[src/rtl/serial_add_ctrl.sv]
// rtl/serial_add_ctrl.sv - bit-serial adder controller sequencing an external full adder
// Optional datapath self-check: define SERIAL_ADD_CHECK_EN to build the err logic.
module serial_add_ctrl #(
  parameter int WIDTH = 8
) (
  input  logic             clk,
  input  logic             n_reset,
  input  logic             start,
  input  logic [WIDTH-1:0] a_in,
  input  logic [WIDTH-1:0] b_in,
  input  logic             cin,
  output logic             fa_a,
  output logic             fa_b,
  output logic             fa_c,
  input  logic [1:0]       fa_y,
  output logic             busy,
  output logic             done,
  output logic [WIDTH-1:0] sum,
  output logic             cout,
  output logic             err
);

  localparam int CW = $clog2(WIDTH) + 1;

  localparam logic [1:0] ST_IDLE = 2'd0;
  localparam logic [1:0] ST_RUN  = 2'd1;
  localparam logic [1:0] ST_DONE = 2'd2;

  logic [1:0]       state_q, state_d;
  logic [WIDTH-1:0] a_sh_q, a_sh_d;
  logic [WIDTH-1:0] b_sh_q, b_sh_d;
  logic [WIDTH-1:0] res_q, res_d;
  logic [WIDTH-1:0] sum_q, sum_d;
  logic             carry_q, carry_d;
  logic             cout_q, cout_d;
  logic [CW-1:0]    cnt_q, cnt_d;
  logic             running;
  logic             accept;
  logic [WIDTH-1:0] res_shifted;

  assign running     = (state_q == ST_RUN);
  // Only IDLE and DONE listen to start; a request during RUN is dropped.
  assign accept      = start && ((state_q == ST_IDLE) || (state_q == ST_DONE));
  // Sum bits arrive LSB first, so they enter at the MSB and walk down.
  assign res_shifted = {fa_y[0], res_q[WIDTH-1:1]};

  // Full-adder inputs are gated so the datapath sees zeros outside RUN.
  always_comb begin
    fa_a = running & a_sh_q[0];
    fa_b = running & b_sh_q[0];
    fa_c = running & carry_q;
  end

  assign busy = running;
  assign done = (state_q == ST_DONE);
  assign sum  = sum_q;
  assign cout = cout_q;

  // Next-state: capture on accept, one bit per cycle in RUN, commit on the last bit.
  always_comb begin
    state_d = state_q;
    a_sh_d  = a_sh_q;
    b_sh_d  = b_sh_q;
    res_d   = res_q;
    sum_d   = sum_q;
    carry_d = carry_q;
    cout_d  = cout_q;
    cnt_d   = cnt_q;
    case (state_q)
      ST_RUN: begin
        res_d   = res_shifted;
        carry_d = fa_y[1];
        a_sh_d  = {1'b0, a_sh_q[WIDTH-1:1]};
        b_sh_d  = {1'b0, b_sh_q[WIDTH-1:1]};
        cnt_d   = cnt_q + CW'(1);
        if (cnt_q == CW'(WIDTH - 1)) begin
          state_d = ST_DONE;
          sum_d   = res_shifted;
          cout_d  = fa_y[1];
        end
      end
      ST_IDLE, ST_DONE: begin
        state_d = ST_IDLE;
        if (accept) begin
          state_d = ST_RUN;
          a_sh_d  = a_in;
          b_sh_d  = b_in;
          carry_d = cin;
          cnt_d   = '0;
        end
      end
      default: state_d = ST_IDLE;
    endcase
  end

  // State and datapath registers; reset clears everything, discarding any partial result.
  always_ff @(posedge clk or negedge n_reset) begin
    if (!n_reset) begin
      state_q <= ST_IDLE;
      a_sh_q  <= '0;
      b_sh_q  <= '0;
      res_q   <= '0;
      sum_q   <= '0;
      carry_q <= 1'b0;
      cout_q  <= 1'b0;
      cnt_q   <= '0;
    end else begin
      state_q <= state_d;
      a_sh_q  <= a_sh_d;
      b_sh_q  <= b_sh_d;
      res_q   <= res_d;
      sum_q   <= sum_d;
      carry_q <= carry_d;
      cout_q  <= cout_d;
      cnt_q   <= cnt_d;
    end
  end

`ifdef SERIAL_ADD_CHECK_EN
  logic       err_q, err_d;
  logic [1:0] fa_exp;

  assign fa_exp = {1'b0, fa_a} + {1'b0, fa_b} + {1'b0, fa_c};

  // Sticky mismatch flag: set by any bad adder result in RUN, cleared by a new operation.
  always_comb begin
    err_d = err_q;
    if (accept) begin
      err_d = 1'b0;
    end else if (running && (fa_y != fa_exp)) begin
      err_d = 1'b1;
    end
  end

  // Error flag register.
  always_ff @(posedge clk or negedge n_reset) begin
    if (!n_reset) begin
      err_q <= 1'b0;
    end else begin
      err_q <= err_d;
    end
  end

  assign err = err_q;
`else
  assign err = 1'b0;
`endif

endmodule

[config.mk]
export PLATFORM = asap7
export DESIGN_NAME = serial_add_ctrl
export DESIGN_NICKNAME = d
export VERILOG_FILES = /design/src/rtl/serial_add_ctrl.sv
export SDC_FILE = /design/constraint.sdc
export NUM_CORES = 1
export LEC_CHECK = 0
export BUFFER_PORTS_ARGS = -buffer_cell BUFx3_ASAP7_75t_R
export CAP_MARGIN = 25
export CORE_MARGIN = 0.5
export CORE_UTILIZATION = 50
export CORNER = TC
export CTS_CLUSTER_SIZE = 14
export DETAILED_ROUTE_END_ITERATION = 8
export GPL_ROUTABILITY_DRIVEN = 0
export GPL_TIMING_DRIVEN = 1
export PLACE_DENSITY_LB_ADDON = 0.1
export SLEW_MARGIN = 20
export SYNTH_ARGS = -nofsm -noshare
export SYNTH_HDL_FRONTEND = slang
export SYNTH_SLANG_ARGS = --single-unit
[constraint.sdc]
# times in ps, capacitances in fF
create_clock -name clk -period 330 [get_ports clk]
set_input_delay 16.5 -clock clk [delete_from_list [all_inputs] [get_ports clk]]
set_output_delay 16.5 -clock clk [all_outputs]
set_load 0.5 [all_outputs]
# Yosys cells after proc, flatten, opt, wreduce, memory -nomap -nowiden
# Index checks and enable logic that the tools add are counted.
[word_totals] out_inout_bits=15 register_bits=40 memories=0 latchBits=0 mem_bits_rw=0 mem_bits_ro=0
[classes] shift=0 eq_ne=5 n_addsub=1 n_mul=0 div_mod_pow=0 muxes=11 bitwise=3 reduce_logical=7 order_cmp=0
[op_table] operator="$pmux W8 S2" n=2
[op_table] operator="$mux W8" n=2
[op_table] operator="$pmux W4 S2" n=1
[op_table] operator="$add A4 B1 Y4 const B" n=1
[op_table] operator="$eq A4 B3 Y1 const B" n=1
[op_table] operator="$mux W4" n=1
[op_table] operator="$pmux W2 S2" n=1
[op_table] operator="$reduce_and A2 Y1" n=2
[op_table] operator="$and A1 B1 Y1" n=3
[op_table] operator="$eq A2 B1 Y1 const B" n=1
[op_table] operator="$eq A2 B2 Y1 const B" n=1
[op_table] operator="$logic_not A2 Y1" n=1
[op_table] operator="$mux W1" n=2
[op_table] operator="$mux W2" n=1
[op_table] operator="$ne A2 B1 Y1 const B" n=1
[op_table] operator="$ne A2 B2 Y1 const B" n=1
[op_table] operator="$pmux W1 S2" n=1
[op_table] operator="$reduce_bool A2 Y1" n=1
[op_table] operator="$reduce_or A2 Y1" n=1
[op_table] operator="$logic_and A1 B1 Y1" n=1
[op_table] operator="$logic_or A1 B1 Y1" n=1

# Depth between registers and ports, before layout
# Gate-level depths: netlist of run 1.
[depth] word_depth=5 ltp_mapped=6 mapped_depth_nobuf=4

# Worst setup path before layout of run 1
# Ideal clock, no wire load.
[synth_timing] path_kind="flip-flop to flip-flop" startpoint="register cnt_q[1]" endpoint="register sum_q[6] (netlist: sum[6])" t_arrival_ps=212.1 setup_slack_ps=99.1 stages_incl_launch_ff=6 path_cell_list="DFFASRHQNx1 > OR3x1 > OR4x1 > BUFx6f > INVx8 > OA21x2"
[synth_via] elab_chain_cells=2
[synth_lines] item="start, declared" line_no="36" rtl="logic [CW-1:0] cnt_q, cnt_d;"
[synth_lines] item="start signal, assigned" line_no="115" rtl="cnt_q <= cnt_d;"
[synth_lines] item="$eq A4 B3 Y1" line_no="76" rtl="if (cnt_q == CW'(WIDTH - 1)) begin"
[synth_lines] item="$reduce_and A2 Y1 (no line)"
[synth_lines] item="end signal, assigned" line_no="112" rtl="sum_q <= sum_d;"
[synth_lines] item="end, declared" line_no="33" rtl="logic [WIDTH-1:0] sum_q, sum_d;"
# No other way between the ends.
# A chain may end at the register's enable or synchronous reset.

# Final worst setup path of run 1
[layout_timing] startpoint="register state_q[0]" endpoint="output port fa_a"
[layout_via] elab_chain_cells=2
[layout_lines] item="start, declared" line_no="29" rtl="logic [1:0] state_q, state_d;"
[layout_lines] item="start signal, assigned" line_no="108" rtl="state_q <= state_d;"
[layout_lines] item="$eq A2 B1 Y1" line_no="41" rtl="assign running = (state_q == ST_RUN);"
[layout_lines] item="$and A1 B1 Y1" line_no="49" rtl="fa_a = running & a_sh_q[0];"
[layout_lines] item="end, declared" line_no="12" rtl="output logic fa_a,"
# No other way between the ends.

==> results_dict.tcl, run 1 <==
set metrics [dict create \
    grt_pass1_wl_um 854 \
    drt-vias-per-instance 6.18 \
    finalSetupTns_ps 0 \
    design.core.area_um2 58.0 \
    cp.required_ps 314 \
    p_switching_mw 0.279 \
    p_leak_nw 25.7 \
    ctsResizeCount 0 \
    drtAntennaViolNets 0 \
    fmax_ghz 3.30 \
    ys_ff_latch 39 \
    endpoint_kind "output port" \
    drv_cap 0 \
    crit_cells 5 \
    critical-path-max-stage-delay_ps 90 \
    nets 313 \
    crit_slowest_cell "DFFASRHQNx1" \
    critPathKind "flop to output port" \
    crit_arrival_ps 287 \
    cts.sinks 39 \
    wl_per_cell_um 1.44 \
    ios 37 \
    wl_um 500 \
    drive_gt1_share_pct 39.5 \
    setup_viol 0 \
    die_x_um 8.74 \
    cts_tree "done" \
    tightest_slew_ps 173 \
    hpwl_um 332 \
    critical_path.max_fanout 21 \
    wl_m3_um 251 \
    ys_async_sr_fraction_pct 100 \
    path_delay_family "flip-flops" \
    vias 2143 \
    die_h_um 8.74 \
    clockBufferDepth 2 \
    syn_to_final_growth_pct 26.9 \
    drt_iter0_markers 31 \
    htree_levels 2 \
    die_area_um2 76.4 \
    startpoint_type "flop" \
    period_share_pct 91.8 \
    layout_commonest_cell "BUFx3" \
    path_clk_slew_ps 35 \
    min_period_ps 303 \
    cts.root.buffer_cell "BUFx2" \
    syn_avg_cell_area_um2 0.152 \
    n_antenna_cell 0 \
    power.share.sequential_pct 39.2 \
    p_per_area_mw_per_mm2 19800 \
    crit_start "state_q[0]" \
    r2r_setup_slack_ps 61 \
    crit_buf_inv 3 \
    rows 28 \
    ir_worst_vdd_uv 4540 \
    critPathCapture "fa_a" \
    io_buffers 35 \
    pwr-share-comb_pct 49.9 \
    clock_skew_ps 4.81 \
    clockPowerShare_pct 10.9 \
    r2r_cells 4 \
    final_cell_mix "BUFx3 (40), DFFASRHQNx1 (39), TIEHIx1 (39), BUFx2 (30), AOI21x1 (26)" \
    grt_max_degree 40 \
    fin_util_pct 65.6 \
    start_util_pct 51.7 \
    status "finished clean" \
    synthFlopType "DFFASRHQNx1" \
    wl_m2_um 194 \
    r2r_end "sum[6]" \
    switching_share_pct 37.0 \
    synthDistinctLibCells 26 \
    synth_top_cell_by_area "DFFASRHQNx1" \
    maxSlewHeadroom_pct 46.1 \
    drc 0 \
    synthesis.area_um2 30.0 \
    path_cells "INVx1 > BUFx3 > NAND2x2 > NOR2x1 > BUFx3" \
    grt_pass1_vias 2028 \
    pre_cts_slack_ps 64.9 \
    first_pass_iters 3 \
    hold_viol 0 \
    r2r-start "cnt_q[1]" \
    synth_top_cell_area_share_pct 49.3 \
    syn_inst 197 \
    netlist_top_cells_area "DFFASRHQNx1 (49%), AOI21x1 (10%), OA211x2 (5.8%)" \
    insertion_delay_ps 53 \
    track_usage_pct 8.68 \
    grt_setup_unrepaired "no" \
    grt-ovfl-total 0 \
    yosysSeqAreaShare_pct 49.3 \
    fin_ws_ps 26.9 \
    cts_made_buffers 5 \
    hold_class "input pin to flop" \
    slew_viol_final 0 \
    yosysWarnings 1 \
    crit_top_cell "BUFx3" \
    dr_wl_m4_um 39 \
    internal_power_mw 0.475 \
]
## layer usage
| metal | global-route usage [%] | vias to the layer above | part of all wire, % |
|---|---|---|---|
| M1 | - | 832 | - |
| M2 | 20.3 | 1186 | 39 |
| M3 | 16.9 | 101 | 50 |
| M4 | 2.96 | 24 | 7.8 |
| M5 | 2.64 | 0 | 3.0 |
| M6 | 0 | 0 | 0 |
| M7 | 0 | - | 0 |
## worst min path at each step
stage | startpoint | cells after the start | to
6_report | b_in[5] | 5 | b_sh_q[5]
5_1_grt | b_in[1] | 5 | b_sh_q[1]
4_1_cts | b_in[5] | 5 | b_sh_q[5]
3_5_place_dp | n_reset | 1 | a_sh_q[4]
3_3_place_gp | n_reset | 1 | a_sh_q[4]
2_1_floorplan | n_reset | 0 | a_sh_q[0]
## flip-flops by register name, indices dropped and copies added, names as in the netlist
| signal | flops |
|---|---|
| res_q | 7 |
| cnt_q | 4 |
| cout | 1 |
| state_q | 2 |
| b_sh_q | 8 |
| carry_q | 1 |
| a_sh_q | 8 |
| sum | 8 |
## timing repair
action,in CTS,in global routing
hold buffers,25,0
endpoints found under the hold margin,59,0
setup buffers,0,0
## power by group through the flow
stage	Clock [mW]	Sequential [mW]	Combinational (mW)
2_1_floorplan	0	0.288	0.319
3_3_place_gp	0	0.300	0.368
3_5_place_dp	0	0.301	0.370
4_1_cts	0.0826	0.296	0.377
5_1_grt	0.0861	0.300	0.396
6_report	0.0818	0.296	0.376
## worst register-to-register path: stages (launching register included)
cell	delay, ps
DFFASRHQNx1	84
OR3x1	46
OR4x1	86
INVx8	18
OA21x2	23
## metrics by stage
step                cell area [um^2]  cells  power, mW  hold slack, ps
floorplan                       31.6    235      0.607           -4.66
global placement                35.5    315      0.668            37.3
detailed placement              35.5    315      0.671            37.8
CTS                             38.1    347      0.756            5.88
global route                    38.1    347      0.782            4.93
finish                          38.1    347      0.753            7.09
## Yosys cell counts (all sizes together) (3+ instances only)
library cell,instances
AND2,5
AND3,10
AND5,8
AO21,8
AOI21,26
BUF,17
DFFASRHQN,39
INV,21
NAND2,16
NOR2,3
OA21,16
OA211,15
OR3,3
## area by class of cell
cell class / instances / area, um^2
multi-input combinational: 118 / 12.7
fill: 343 / 19.9
tap: 56 / 1.63
inverter: 21 / 1.02
tie: 40 / 1.75
sequential: 39 / 14.8
clock buffer: 7 / 0.744
timing repair buffer: 66 / 5.47
## cells by family (layout without fill, tap and decap cells)
| logic type | Yosys count | after routing | share of synthesized area (%) |
|---|---|---|---|
| buffers and inverters | 38 | 94 | 8.17 |
| and+or+nand+nor | 48 | 48 | 15.4 |
| other | 2 | 40 | 0.292 |
| DFF | 39 | 39 | 49.3 |
| AOI/OAI and AO/OA | 70 | 70 | 26.8 |
Power figures use the tool's default switching activity.
==> inputs of run 2 (changes only) <==
--- a/config.mk
+++ b/config.mk
@@ -8,7 +8,7 @@
 export BUFFER_PORTS_ARGS = -buffer_cell BUFx3_ASAP7_75t_R
 export CAP_MARGIN = 25
 export CORE_MARGIN = 0.5
-export CORE_UTILIZATION = 50
+export CORE_UTILIZATION = 45
 export CORNER = TC
 export CTS_CLUSTER_SIZE = 14
 export DETAILED_ROUTE_END_ITERATION = 8
==> constraint.sdc (replaced) <==
# times in ps, capacitances in fF
create_clock -name clk -period 370 [get_ports clk]
set_input_delay 18.5 -clock clk [delete_from_list [all_inputs] [get_ports clk]]
set_output_delay 18.5 -clock clk [all_outputs]
set_load 0.5 [all_outputs]
==> run 2 against run 1 <==
Compared with the run above: sequential share of layout area increased by 0.41 points; sequential power decreased by 11%; final cell count increased by 0.29%; worst setup slack improved by 36 ps; power decreased by 14%; count of clock-buffer cells in the layout decreased by 1; non-clock buffer count decreased by 2; critical path type unchanged; largest cell class unchanged; largest power group unchanged.
==> results_dict.tcl, run 2 (synthesis results as in run 1) <==
set metrics [dict create \
    die_h_um 9.16 \
    drive_gt1_share_pct 38.9 \
    critical-path-max-stage-delay_ps 92 \
    layout_commonest_cell "BUFx3" \
    wl_m3_um 247 \
    hpwl_um 349 \
    crit_arrival_ps 289 \
    multi_input_area_um2 12.7 \
    wl_um 517 \
    tightest_slew_ps 173 \
    p_per_area_mw_per_mm2 17300 \
    start_util_pct 45.7 \
    fin_util_pct 57.4 \
    slew_viol_final 0 \
    hold_class "input pin to flop" \
    p_leak_nw 25.0 \
    dr_wl_m4_um 39 \
    hold_slack_ps 3.42 \
    drt_iter0_markers 72 \
    rows 30 \
    ir_worst_vdd_uv 3720 \
    drt-vias-per-instance 6.25 \
    drv_cap 0 \
    finalSetupTns_ps 0 \
    first_pass_iters 2 \
    crit_buf_inv 3 \
    design_area_um2 37.7 \
    htree_levels 2 \
    ios 37 \
    grt_max_degree 40 \
    die_x_um 9.16 \
    ctsResizeCount 0 \
    drc 0 \
    path_cells "INVx1 > BUFx3 > AND3x1 > BUFx3" \
    grt-ovfl-total 0 \
    fin_ws_ps 62.6 \
    topRoutingLayerUsed "M5" \
    cts_made_buffers 5 \
    io_buffers 35 \
    crit_top_cell "BUFx3" \
    wl_per_cell_um 1.49 \
    crit_slowest_cell "DFFASRHQNx1" \
    path_delay_family "buffers and inverters" \
    drtAntennaViolNets 0 \
    die_area_um2 83.9 \
    design.core.area_um2 65.6 \
    maxSlewHeadroom_pct 45.8 \
    cts_tree "done" \
    startpoint_type "flop" \
    clockBufferDepth 2 \
    fmax_ghz 3.25 \
    wl_m2_um 215 \
    critPathKind "flop to output port" \
    track_usage_pct 8.03 \
    nets 311 \
    final_cell_mix "BUFx3 (41), DFFASRHQNx1 (39), TIEHIx1 (39), BUFx2 (29), AOI21x1 (26)" \
    critical_path.max_fanout 17 \
    grt_pass1_vias 1963 \
    pre_cts_slack_ps 104 \
    post_dp_cell_area_um2 35.5 \
    period_share_pct 83.1 \
    clock_skew_ps 5.05 \
    hold_viol 0 \
    cts.sinks 39 \
    vias 2175 \
    status "finished clean" \
    n_antenna_cell 0 \
    endpoint_kind "output port" \
    min_period_ps 307 \
    nFillCells 378 \
    setup_viol 0 \
    grt_pass1_wl_um 879 \
    seq_area_um2 14.8 \
    cts.root.buffer_cell "BUFx2" \
    grt_setup_unrepaired "no" \
    cp.required_ps 352 \
    insertion_delay_ps 52 \
    syn_to_final_growth_pct 25.6 \
    cts_setup_buffers 0 \
    path_clk_slew_ps 34 \
]
## run 2: cell types whose count changed in the layout (fill, tap and decap cells not counted), sizes merged
cell,delta
BUF,-3
## run 2: per-stage QoR
stage	power, mW	instances
finish	0.651	348
global route	0.678	348
CTS	0.654	348
detailed placement	0.598	319
global placement	0.596	319
floorplan	0.541	235
## run 2: final cells by class
cell class	instances	area share, %
Sequential cell	39	39.3
Multi-Input combinational cell	118	33.6
Timing Repair Buffer	64	14.0
Tap cell	60	4.65
Tie cell	40	4.65
Inverter	21	2.71
Clock buffer	6	1.16
## run 2: worst min-delay path, delay by kind of cell
family	cells	cell delay [ps]
buf+inv	2	34
compound gates	1	24
## run 2: repair_timing
action | 4_1_cts | 5_1_grt
hold endpoints to repair | 58 | 0
endpoints found under the setup margin | 0 | 0
hold buffers | 23 | 0
## run 2: final timing paths
kind | from | to | slack, ps | cells past startpoint
min reg2reg | sum[5] | sum[5] | 57 | 1
max in group asynchronous | n_reset | state_q[0] | 308 | 3
min in group asynchronous | n_reset | sum[4] | 23 | 3
max reg2reg | cnt_q[1] | sum[6] | 97 | 4
min | start | a_sh_q[7] | 3 | 3
max | state_q[0] | fa_c | 63 | 4
## run 2: power breakdown
| group | internal [mW] | switching [mW] | total [mW] |
|---|---|---|---|
| clock | 0.0166 | 0.0369 | 0.0534 |
| sequential | 0.215 | 0.0487 | 0.264 |
| combinational | 0.172 | 0.162 | 0.334 |
## run 2: layer usage
layer,GRT usage [%],up-vias
M4,2.74,27
M3,14.4,117
M5,2.20,0
M7,0,-
M2,20.3,1204
M6,0,0
M1,-,827
==> inputs of run 3 (changes only) <==
==> constraint.sdc (replaced) <==
# times in ps, capacitances in fF
create_clock -name clk -period 320 [get_ports clk]
set_input_delay 16 -clock clk [delete_from_list [all_inputs] [get_ports clk]]
set_output_delay 16 -clock clk [all_outputs]
set_load 0.5 [all_outputs]
==> run 3 against run 2 <==
Compared with the run above: via count down 1.1%; register-to-register slack worse by 58 ps; sequential power up 14%; die area unchanged.
==> results_dict.tcl, run 3 (synthesis results as in run 1) <==
set metrics [dict create \
    internal_power_mw 0.483 \
    switching_share_pct 37.5 \
    die_area_um2 83.9 \
    critical_path.max_fanout 13 \
    slew_viol_final 0 \
    hold_viol 0 \
    design_area_um2 38.1 \
    tightest_slew_ps 168 \
    io_buffers 35 \
    wl_um 528 \
    nFillCells 391 \
    nets 313 \
    hpwl_um 352 \
    htree_levels 2 \
    post_dp_cell_area_um2 35.5 \
    die_h_um 9.16 \
    clock_skew_ps 5.16 \
    numPlacedInstances 319 \
    drtAntennaViolNets 0 \
    p_switching_mw 0.289 \
    startpoint_type "flop" \
    period_share_pct 91.8 \
    setup_viol 0 \
    die_x_um 9.16 \
    clockPowerShare_pct 10.3 \
    crit_arrival_ps 278 \
    grt_setup_unrepaired "no" \
    cts.sinks 39 \
    vias 2152 \
    final_cell_mix "BUFx3 (41), DFFASRHQNx1 (39), TIEHIx1 (39), BUFx2 (32), AOI21x1 (26)" \
    p_leak_nw 25.5 \
    grt_pass1_wl_um 882 \
    first_pass_iters 2 \
    n_antenna_cell 0 \
    multi_input_area_um2 12.7 \
    insertion_delay_ps 53 \
    wl_per_cell_um 1.50 \
    drv_cap 0 \
    pwr-share-comb_pct 50.8 \
    grt_pass1_vias 1964 \
    cts_made_buffers 5 \
    drive_gt1_share_pct 39.7 \
    hold_class "input pin to flop" \
    power.share.sequential_pct 38.8 \
    total_power_mw 0.772 \
    ir_worst_vdd_uv 4030 \
    drt_iter0_markers 31 \
    drt-vias-per-instance 6.11 \
    path_clk_slew_ps 36 \
    fmax_ghz 3.41 \
    layout_commonest_cell "BUFx3" \
    design.core.area_um2 65.6 \
    seq_area_um2 14.8 \
    final_cells 352 \
    endpoint_kind "output port" \
    fin_util_pct 58.0 \
    drc 0 \
    cp.required_ps 304 \
    critPathKind "flop to output port" \
    clockBufferDepth 2 \
    fin_ws_ps 26.4 \
    pre_cts_slack_ps 55.6 \
    syn_to_final_growth_pct 27.0 \
    cts.root.buffer_cell "BUFx2" \
    ios 37 \
    p_per_area_mw_per_mm2 20300 \
    rows 30 \
    start_util_pct 45.7 \
    status "finished clean" \
    grt_max_degree 40 \
    cts_tree "done" \
    track_usage_pct 8.14 \
    min_period_ps 294 \
    maxSlewHeadroom_pct 47.4 \
    grt-ovfl-total 0 \
    hold_slack_ps 7.02 \
    finalSetupTns_ps 0 \
]
-- run 3: critical path, cell delays in order (launching register included) --
cell	delay, ps
DFFASRHQNx1	68
INVx1	52
NAND2x2	61
NOR2x1	20
BUFx3	21
-- run 3: repair_timing --
item | 4_1_cts | 5_1_grt
gates resized for setup | 0 | 0
setup buffers | 0 | 0
hold buffers | 25 | 0
endpoints found under the hold margin | 59 | 0
-- run 3: cell type report --
cell class / instances / area share (%)
Clock buffer: 8 / 1.88
Multi-Input combinational cell: 118 / 33.2
Tap cell: 60 / 4.59
Sequential cell: 39 / 38.8
Tie cell: 40 / 4.59
Inverter: 21 / 2.68
Timing Repair Buffer: 66 / 14.2
-- run 3: worst paths after layout --
kind / from / to / slack (ps) / depth (start not counted)
max in group asynchronous: n_reset / a_sh_q[2] / 262 / 3
setup / recovery: state_q[0] / fa_a / 26 / 4
hold reg to reg: res_q[1] / res_q[1] / 56 / 1
hold / removal: b_in[3] / b_sh_q[3] / 7 / 5
min in group asynchronous: n_reset / sum[0] / 21 / 3
setup reg to reg: state_q[0] / a_sh_q[7] / 39 / 5
-- run 3: power groups by stage --
stage | Clock [mW] | Combinational [mW] | Sequential, mW
floorplan | 0 | 0.329 | 0.297
global placement | 0 | 0.384 | 0.305
detailed placement | 0 | 0.386 | 0.305
CTS | 0.0812 | 0.394 | 0.300
global route | 0.0845 | 0.412 | 0.306
finish | 0.0798 | 0.393 | 0.300
-- run 3: routing by layer --
| layer | part of all wire, % | global-route usage (%) | wire [um] | up-vias |
|---|---|---|---|---|
| M7 | 0 | 0 | 0 | - |
| M6 | 0 | 0 | 0 | 0 |
| M5 | 2.3 | 2.10 | 12 | 0 |
| M4 | 6.3 | 2.50 | 33 | 26 |
| M3 | 49 | 15.3 | 261 | 92 |
| M2 | 42 | 20.1 | 221 | 1201 |
| M1 | - | - | - | 833 |
